--- config.mk ---
export PLATFORM = ihp-sg13g2
export DESIGN_NAME = isr_dispatch_flat
export DESIGN_NICKNAME = d
export VERILOG_FILES = /design/src/rtl/isr_dispatch_if.sv /design/src/rtl/isr_dispatch.sv /design/src/flat_wrapper.sv
export SDC_FILE = /design/constraint.sdc
export NUM_CORES = 1
export LEC_CHECK = 0
export BUFFER_PORTS_ARGS = -buffer_cell sg13g2_buf_2
export CAP_MARGIN = 5
export CELL_PAD_IN_SITES_DETAIL_PLACEMENT = 1
export CELL_PAD_IN_SITES_GLOBAL_PLACEMENT = 1
export CORE_MARGIN = 22
export CORE_UTILIZATION = 25
export DETAILED_ROUTE_END_ITERATION = 7
export PLACE_DENSITY = 0.53
export SLEW_MARGIN = 25
export SYNTH_ARGS = -nofsm -noshare
export SYNTH_HDL_FRONTEND = slang
export SYNTH_SLANG_ARGS = --single-unit
--- constraint.sdc ---
create_clock -name clk -period 1.9 [get_ports clk]
set_input_delay 0.095 -clock clk [delete_from_list [all_inputs] [get_ports clk]]
set_output_delay 0.095 -clock clk [all_outputs]
set_load 0.02 [all_outputs]
--- src/rtl/isr_dispatch_if.sv ---
// rtl/isr_dispatch_if.sv - CPU/IO signal bundle for isr_dispatch; ISR_DISPATCH_MASK_EN adds the mask input
interface isr_dispatch_if;
    logic [2:0] irq;
    logic       inta;
    logic       eoi;
`ifdef ISR_DISPATCH_MASK_EN
    logic [2:0] mask;
`endif
    logic       intr;
    logic       ld;
    logic [2:0] id;
    logic [2:0] in_service;
    logic       spur;

`ifdef ISR_DISPATCH_MASK_EN
    modport slave (
        input  irq, inta, eoi, mask,
        output intr, ld, id, in_service, spur
    );
    modport master (
        output irq, inta, eoi, mask,
        input  intr, ld, id, in_service, spur
    );
`else
    modport slave (
        input  irq, inta, eoi,
        output intr, ld, id, in_service, spur
    );
    modport master (
        output irq, inta, eoi,
        input  intr, ld, id, in_service, spur
    );
`endif
endinterface

--- src/rtl/isr_dispatch.sv ---
// rtl/isr_dispatch.sv - 3-line priority interrupt dispatcher with nested in-service tracking; ISR_DISPATCH_MASK_EN enables per-line masking
module isr_dispatch (
    input  logic          clk,
    input  logic          reset,
    isr_dispatch_if.slave bus
);

    typedef enum logic [1:0] {
        S_IDLE = 2'd0,
        S_REQ  = 2'd1,
        S_ACK  = 2'd2
    } state_t;

    state_t     r_state;
    state_t     w_next;

    logic [2:0] r_irq_q;
    logic [2:0] r_irr;
    logic [2:0] r_isr;
    logic [2:0] r_id;
    logic       r_ld;
    logic       r_spur;

    logic [2:0] w_edge;
    logic [2:0] w_mask;
    logic [2:0] w_above;
    logic [2:0] w_elig;
    logic [2:0] w_win;
    logic [2:0] w_grant_bit;
    logic [2:0] w_eoi_bit;
    logic       w_any_elig;
    logic       w_intr;
    logic       w_grant;
    logic       w_inta_spur;
    logic       w_eoi_spur;

    assign w_edge = bus.irq & ~r_irq_q;

`ifdef ISR_DISPATCH_MASK_EN
    assign w_mask = bus.mask;
`else
    assign w_mask = 3'b000;
`endif

    // Lines whose priority is strictly above the highest-priority in-service line
    always_comb begin
        w_above = 3'b111;
        if (r_isr[0])      w_above = 3'b000;
        else if (r_isr[1]) w_above = 3'b001;
        else if (r_isr[2]) w_above = 3'b011;
    end

    assign w_elig      = r_irr & ~w_mask & w_above;
    assign w_any_elig  = |w_elig;
    // Isolating the lowest set bit picks the highest-priority line
    assign w_win       = w_elig & (~w_elig + 3'd1);
    assign w_eoi_bit   = r_isr & (~r_isr + 3'd1);
    assign w_grant_bit = w_grant ? w_win : 3'b000;
    assign w_eoi_spur  = bus.eoi && (r_isr == 3'b000);

    // FSM state register
    always_ff @(posedge clk) begin
        if (reset) begin
            r_state <= S_IDLE;
        end else begin
            r_state <= w_next;
        end
    end

    // FSM next-state logic
    always_comb begin
        w_next = r_state;
        case (r_state)
            S_IDLE: begin
                if (w_any_elig) w_next = S_REQ;
            end
            S_REQ: begin
                if (bus.inta)        w_next = w_any_elig ? S_ACK : S_IDLE;
                else if (!w_any_elig) w_next = S_IDLE;
            end
            S_ACK:   w_next = S_IDLE;
            default: w_next = S_IDLE;
        endcase
    end

    // FSM outputs: request to CPU, grant decision and spurious-inta detection
    always_comb begin
        w_intr      = 1'b0;
        w_grant     = 1'b0;
        w_inta_spur = 1'b0;
        case (r_state)
            S_REQ: begin
                w_intr = 1'b1;
                if (bus.inta) begin
                    w_grant     = w_any_elig;
                    w_inta_spur = !w_any_elig;
                end
            end
            default: begin
                w_inta_spur = bus.inta;
            end
        endcase
    end

    // Edge history, pending/in-service registers and registered strobes
    always_ff @(posedge clk) begin
        if (reset) begin
            r_irq_q <= 3'b000;
            r_irr   <= 3'b000;
            r_isr   <= 3'b000;
            r_id    <= 3'b000;
            r_ld    <= 1'b0;
            r_spur  <= 1'b0;
        end else begin
            r_irq_q <= bus.irq;
            // A grant wins over a same-cycle edge on the granted line: that edge is a repeat
            r_irr   <= (r_irr | w_edge) & ~w_grant_bit;
            // eoi target comes from the pre-cycle ISR; a grant is always a strictly higher line
            r_isr   <= (r_isr & ~(bus.eoi ? w_eoi_bit : 3'b000)) | w_grant_bit;
            r_ld    <= w_grant;
            if (w_grant) begin
                r_id <= w_win;
            end
            r_spur  <= w_inta_spur | w_eoi_spur;
        end
    end

    assign bus.intr       = w_intr;
    assign bus.ld         = r_ld;
    assign bus.id         = r_id;
    assign bus.in_service = r_isr;
    assign bus.spur       = r_spur;

endmodule
--- src/flat_wrapper.sv ---
// flat-port wrapper written by rule: the top's interface ports become plain ports
module isr_dispatch_flat 
  (clk, reset, bus_irq, bus_inta, bus_eoi, bus_intr, bus_ld, bus_id, bus_in_service, bus_spur);
  isr_dispatch_if bus_i ();
  input  logic clk;
  input  logic reset;
  input wire logic [$bits(bus_i.irq)-1:0] bus_irq;
  input wire logic [$bits(bus_i.inta)-1:0] bus_inta;
  input wire logic [$bits(bus_i.eoi)-1:0] bus_eoi;
  output wire logic [$bits(bus_i.intr)-1:0] bus_intr;
  output wire logic [$bits(bus_i.ld)-1:0] bus_ld;
  output wire logic [$bits(bus_i.id)-1:0] bus_id;
  output wire logic [$bits(bus_i.in_service)-1:0] bus_in_service;
  output wire logic [$bits(bus_i.spur)-1:0] bus_spur;
  assign bus_i.irq = bus_irq;
  assign bus_i.inta = bus_inta;
  assign bus_i.eoi = bus_eoi;
  assign bus_intr = bus_i.intr;
  assign bus_ld = bus_i.ld;
  assign bus_id = bus_i.id;
  assign bus_in_service = bus_i.in_service;
  assign bus_spur = bus_i.spur;
  isr_dispatch u_core (.clk(clk), .reset(reset), .bus(bus_i));
endmodule
==> impl_metrics.csv, run 1 <==
group,metric,value,unit
worst_hold_path,hold-path-endpoint,"u_core.r_irq_q[2]$_SDFF_PP0_",
logic_synthesis,synthSimpleGateAreaFrac,24.58,%
global_route,grt_pass1_wl,3607,µm
sta,whs,65.88,ps
die,io_pins,16,
power,p_clk_share,24.2,%
die,dieArea,0.01348,mm²
logic_synthesis,seq_area_frac_synth,60.34,%
power,totalPowerFinal,0.7060,mW
power,switchingPower,0.1113,mW
power,combPwrFrac,7.6,%
routing,metal3WireLength,1083,µm
power,power_density,436.7,mW/mm²
die,taps,0,
global_route,grt_usage,2.611,%
die,die_w,116.1,µm
sta,slew_headroom,91.45,%
routing,viasPerCell,5.019,
clock_network,cts_hold_buf,0,
placed_design,gp_congestion,0.4922,
die,start_util,26.52,%
clock_network,cts_tree,"done",
clock_network,clockBufferDepth,2,
setup_path,rrSetupSlack,930,ps
routing,topRoutingLayerUsed,"Metal3",
logic_synthesis,synth_most_common_cell,"dfrbpq_1",
power,power_frac_seq,68.2,%
run,max_cap_viol_count,0,
logic_synthesis,synth-seq-cells,16,
power,vdd_drop_max,1.852,mV
die,num_rows,18,
setup_path,crit_path_max_fanout,5,
sta,drv_slew,0,
worst_hold_path,hold_path_depth,2,
sta,layout_worst_path_cycle_share,50.80,%
clock_network,cts_setup_buffers,0,
setup_path,crit_type,"reg2reg",
setup_path,rr_worst_depth,4,
clock_network,htree_levels,2,
logic_synthesis,synth.top_cells.by_area,"dfrbpq_1, a21oi_1, nand2b_1",
sta,finalHoldViolations,0,
layout,drive_gt1_share,23.58,%
sta,fin_setup_tns,0,ps
global_route,antenna_found_initial,0,
placed_design,io_buffer_count,15,
sta,tightest_slew,214.3,ps
worst_hold_path,hold_class,"in2reg",
worst_hold_path,min_from,"bus_irq[2]",
routing,wl_metal4,0,µm
logic_synthesis,syn_area,0.001299,mm²
sta,post-route-min-period,965.2,ps
die,die_height,116.1,µm
layout,num-nets-final,115,
global_route,grt_max_degree,9,
sta,drv_fanout,0,
power,p_leak,199.1,nW
setup_path,critPathCaptureType,"flop",
clock_network,cts_buffers,5,
routing,postRouteAntennaNets,0,
power,power.share.switching,15.77,%
clock_network,clk_latency,180,ps
setup_path,required,1960,ps
logic_synthesis,synth_top_area_share,60.34,%
logic_synthesis,synthMuxAreaShare,0,%
clock_network,root_buffer,"buf_4",
global_route,grt_pass1_vias,603,
setup_path,rr_endpoint,"u_core.r_state[1]$_SDFFE_PP0P_",
logic_synthesis,synth-compound-area-share,10.89,%
power,p_int,0.5945,mW
logic_synthesis,syn_area_per_cell,18.30,µm²
setup_path,r2r-start,"u_core.r_irr[0]$_SDFF_PP0_",
placed_design,dpl_worst_slack,947.0,ps
layout,final_util,33.00,%
clock_network,cts_resized,0,
setup_path,cp-start-kind,"flop",
setup_path,arrival,1030,ps
logic_synthesis,synth_ff_type,"dfrbpq_1",
routing,num_vias,532,
clock_network,cts_sinks,16,
sta,setup_ws,934.8,ps
sta,finalSetupViolCount,0,
routing,wl_metal2,1172,µm
logic_synthesis,ys_warn_count,1,
logic_synthesis,syn_inst,71,
die,core_area,0.004899,mm²
routing,drc,0,
logic_synthesis,ys_types,26,
placed_design,dp_hpwl,1808,µm
sta,skew,2.010,ps
clock_network,path_clk_slew,40,ps
global_route,overflow,0,
layout,areaGrowthSynthToFinish,24.44,%
logic_synthesis,synth_commonest_cells,"dfrbpq_1, a21oi_1, inv_1",
sta,rsz0062_at_grt,"false",
routing,drt_iter0_drc,30,
routing,wl,2256,µm
logic_synthesis,synth-xor-area-share,0,%
routing,first_pass_iters,4,
layout,n_antenna_cell,0,
logic_synthesis,synth_comb_area_leader,"simple AND/OR/NAND/NOR gates",
routing,wl_per_cell,21.28,µm
sta,max_freq,1036,MHz
run_status,status,"finished clean",
logic_synthesis,yosysTopAreaCell,"dfrbpq_1",
[per-stage QoR]
| step | instances | cell area, µm² |
|---|---|---|
| after floorplan | 86 | 1408 |
| after global placement | 101 | 1544 |
| after detailed placement | 101 | 1544 |
| after CTS | 106 | 1617 |
| after global routing | 106 | 1617 |
| final | 106 | 1617 |
[sequential cells by signal (all words and copies together), names as in the netlist]
signal                 flops
u_core.bus.id              3
u_core.bus.in_service      3
u_core.bus.spur            1
u_core.bus.ld              1
u_core.r_state             2
u_core.r_irq_q             3
u_core.r_irr               3
[worst max path at each step]
stage	startpoint	to	slack, ps	depth (start not counted)
finish	u_core.r_irr[0]$_SDFF_PP0_	u_core.r_state[1]$_SDFFE_PP0P_	930	4
global route	u_core.bus.in_service[2]$_SDFF_PP0_	u_core.r_state[1]$_SDFFE_PP0P_	840	4
CTS	u_core.bus.in_service[2]$_SDFF_PP0_	u_core.r_state[1]$_SDFFE_PP0P_	930	4
detailed placement	u_core.bus.in_service[2]$_SDFF_PP0_	u_core.r_state[1]$_SDFFE_PP0P_	950	4
global placement	u_core.bus.in_service[0]$_SDFF_PP0_	u_core.bus.id[1]$_SDFFE_PP0P_	980	4
floorplan	u_core.bus.in_service[2]$_SDFF_PP0_	u_core.bus.ld$_SDFF_PP0_	960	4
[power groups by stage]
stage | logic (mW) | registers [mW] | clock network, mW
final | 0.0535 | 0.482 | 0.171
after global routing | 0.0606 | 0.482 | 0.195
after CTS | 0.0545 | 0.482 | 0.177
after detailed placement | 0.0544 | 0.486 | 0
after global placement | 0.0540 | 0.486 | 0
after floorplan | 0.0336 | 0.487 | 0
[kinds of logic after synthesis]
kind of cell,count (synthesis)
buffers and inverters,8
other,1
AOI/OAI and AO/OA,14
DFF,16
and+or+nand+nor,32
[critical path, cell delays in order (launching register included)]
cell and delay, ps:
dfrbpq_1 220, inv_1 80, a221oi_1 220, and3_2 230, nor2b_1 100
[cells in the final DEF, fill, tap and decap left out, drive strengths merged, types with 4 or more instances in the layout]
cell    Yosys  final
nor2        6      6
buf         2     22
tiehi       1     16
nor2b       5      5
inv         6      6
dfrbpq     16     16
nand2b      6      6
a21oi       6      6
o21ai       4      4
[final cells by class]
class,count,area [µm²]
fillers,368,3282
flip-flops and latches,16,783.8
multi-input cells,46,460.9
repair buffers,17,150.6
tie cells,16,116.1
clock buffers,5,72.58
inverters,6,32.66
[layer usage]
| layer | vias up | global-route usage [%] |
|---|---|---|
| Metal5 | - | 0 |
| Metal2 | 222 | 6.130 |
| Metal1 | 310 | - |
| Metal3 | 0 | 4.502 |
| Metal4 | 0 | 0 |
No activity file was read; power rests on OpenSTA's default activity.
==> run 2, diff against run 1 <==
Settings changed: PLACE_DENSITY 0.53 to 0.55.
Clock period 1.9 ns to 0.8 ns, I/O delays scaled along.
==> impl_metrics.csv, run 2 (synthesis results as in run 1) <==
group,metric,value,unit
setup_path,slowest_delay,200,ps
die,num_rows,18,
layout,seqCellArea,789.3,µm²
setup_path,worstPathCellList,"nand2b_2 > a221oi_1 > and3_2 > nor2b_1",
setup_path,rr_worst_depth,4,
placed_design,dp_hpwl,2043,µm
setup_path,slowest_stage,"and3_2",
power,vdd_drop_max,7.866,mV
layout,final_cells,128,
layout,multi_input_area,508.0,µm²
power,power_density,951.2,mW/mm²
layout,mostFrequentLayoutCells,"buf_1, buf_2, tiehi",
clock_network,cts_tree,"done",
sta,setup_ws,-63.28,ps
routing,first_pass_iters,4,
routing,postRouteAntennaNets,0,
setup_path,endpoint,"u_core.r_state[1]$_SDFFE_PP0P_",
setup_path,path_delay_family,"simple AND/OR/NAND/NOR gates",
sta,drv_slew,0,
sta,finalHoldViolations,0,
die,taps,0,
die,start_util,26.52,%
routing,drc,0,
clock_network,path_clk_slew,40,ps
setup_path,critPathBufInv,0,
global_route,grt_pass1_wl,4104,µm
routing,drt_iter0_drc,45,
die,core_area,0.004899,mm²
setup_path,crit_path_max_fanout,5,
setup_path,arrival,930,ps
setup_path,crit_type,"reg2reg",
sta,layout_worst_path_cycle_share,107.9,%
routing,viasPerCell,4.883,
sta,rsz0062_at_grt,"true",
routing,wl,2634,µm
clock_network,root_buffer,"buf_4",
placed_design,gp_congestion,0.4955,
clock_network,clk_latency,180,ps
sta,slew_headroom,94.03,%
global_route,overflow,0,
die,io_pins,16,
clock_network,htree_levels,2,
global_route,antenna_found_initial,0,
layout,areaGrowthSynthToFinish,44.41,%
sta,finalSetupViolCount,9,
run_status,violations,"negative setup slack",
global_route,grt_usage,2.940,%
placed_design,io_buffer_count,15,
setup_path,r2r-start,"u_core.bus.in_service[2]$_SDFF_PP0_",
layout,num-nets-final,134,
power,p_leak,184.5,nW
run_status,status,"complete, but fails checks",
routing,wl_per_cell,20.58,µm
sta,skew,2.149,ps
routing,num_vias,625,
global_route,grt_pass1_vias,698,
setup_path,cp-start-kind,"flop",
clock_network,cts_buffers,5,
layout,n_antenna_cell,0,
setup_path,rr_endpoint,"u_core.r_state[1]$_SDFFE_PP0P_",
worst_hold_path,hold_class,"in2reg",
die,dieArea,0.01348,mm²
layout,drive_gt1_share,32.03,%
clock_network,cts_sinks,16,
sta,fin_setup_tns,-309.0,ps
die,die_height,116.1,µm
setup_path,cp_num_cells,4,
sta,max_freq,1158,MHz
sta,drv_fanout,0,
setup_path,critPathCaptureType,"flop",
global_route,grt_max_degree,9,
sta,tightest_slew,149.8,ps
layout,final_util,38.30,%
placed_design,post-place-cells,118,
setup_path,critPathLaunch,"u_core.bus.in_service[2]$_SDFF_PP0_",
layout,fillCellCount,366,
setup_path,rrSetupSlack,-60,ps
run,max_cap_viol_count,0,
sta,post-route-min-period,863.3,ps
clock_network,clockBufferDepth,2,
die,die_w,116.1,µm
setup_path,required,860,ps
-- run 2: changes by cell type in the layout (fill, tap and decap cells not counted), sizes merged --
cell | previous run | this run
buf | 22 | 43
dlygate4sd3 | 0 | 1
-- run 2: area by class of cell --
type / count / area share, %
Inverter: 6 / 1.741
Multi-Input combinational cell: 46 / 27.08
Clock buffer: 8 / 5.029
Sequential cell: 16 / 42.07
Tie cell: 16 / 6.190
Timing Repair Buffer: 36 / 17.89
-- run 2: metrics by stage --
step | setup slack, ps | total power [mW] | hold slack [ps] | instance area, µm²
2_1_floorplan | -109.2 | 1.240 | 130.1 | 1413
3_3_place_gp | -54.40 | 1.306 | 200.7 | 1675
3_5_place_dp | -81.03 | 1.308 | 202.0 | 1675
4_1_cts | -72.90 | 1.783 | 3.275 | 1811
5_1_grt | -144.7 | 1.861 | 4.896 | 1876
6_report | -63.28 | 1.785 | 14.56 | 1876
-- run 2: metal layers --
metal	track usage, %	wire, µm	part of all wire (%)
Metal2	7.071	1393	53
Metal3	4.814	1203	46
Metal4	0.1742	36	1.4
Metal5	0	0	0
-- run 2: power by group --
part / internal (mW) / switching, mW / total [mW]
Sequential: 1.13 / 0.0140 / 1.14
Combinational: 0.0953 / 0.0909 / 0.186
Clock: 0.271 / 0.185 / 0.456
-- run 2: worst min path at each step --
stage	startpoint	to	slack, ps	cells after the start
5_1_grt	bus_irq[0]	u_core.r_irq_q[0]$_SDFF_PP0_	5	2
4_1_cts	bus_irq[2]	u_core.r_irq_q[2]$_SDFF_PP0_	3	2
6_report	bus_irq[0]	u_core.r_irq_q[0]$_SDFF_PP0_	10	2
3_5_place_dp	bus_irq[2]	u_core.r_irq_q[2]$_SDFF_PP0_	200	2
3_3_place_gp	bus_irq[2]	u_core.r_irq_q[2]$_SDFF_PP0_	200	2
2_1_floorplan	bus_irq[0]	u_core.r_irq_q[0]$_SDFF_PP0_	130	1
-- run 2: timing repair --
item | 4_1_cts | 5_1_grt
endpoints found under the hold margin | 0 | 1
hold buffers | 0 | 1
pin swaps | 5 | 5
setup endpoints to repair | 11 | 13
setup buffers | 2 | 2
gates resized for setup | 6 | 9
-- run 2: worst reg2reg max path, stage delays in order, from the launching register on --
cell and delay, ps:
dfrbpq_2 180, nand2b_2 100, a221oi_1 150, and3_2 200
nor2b_1 100
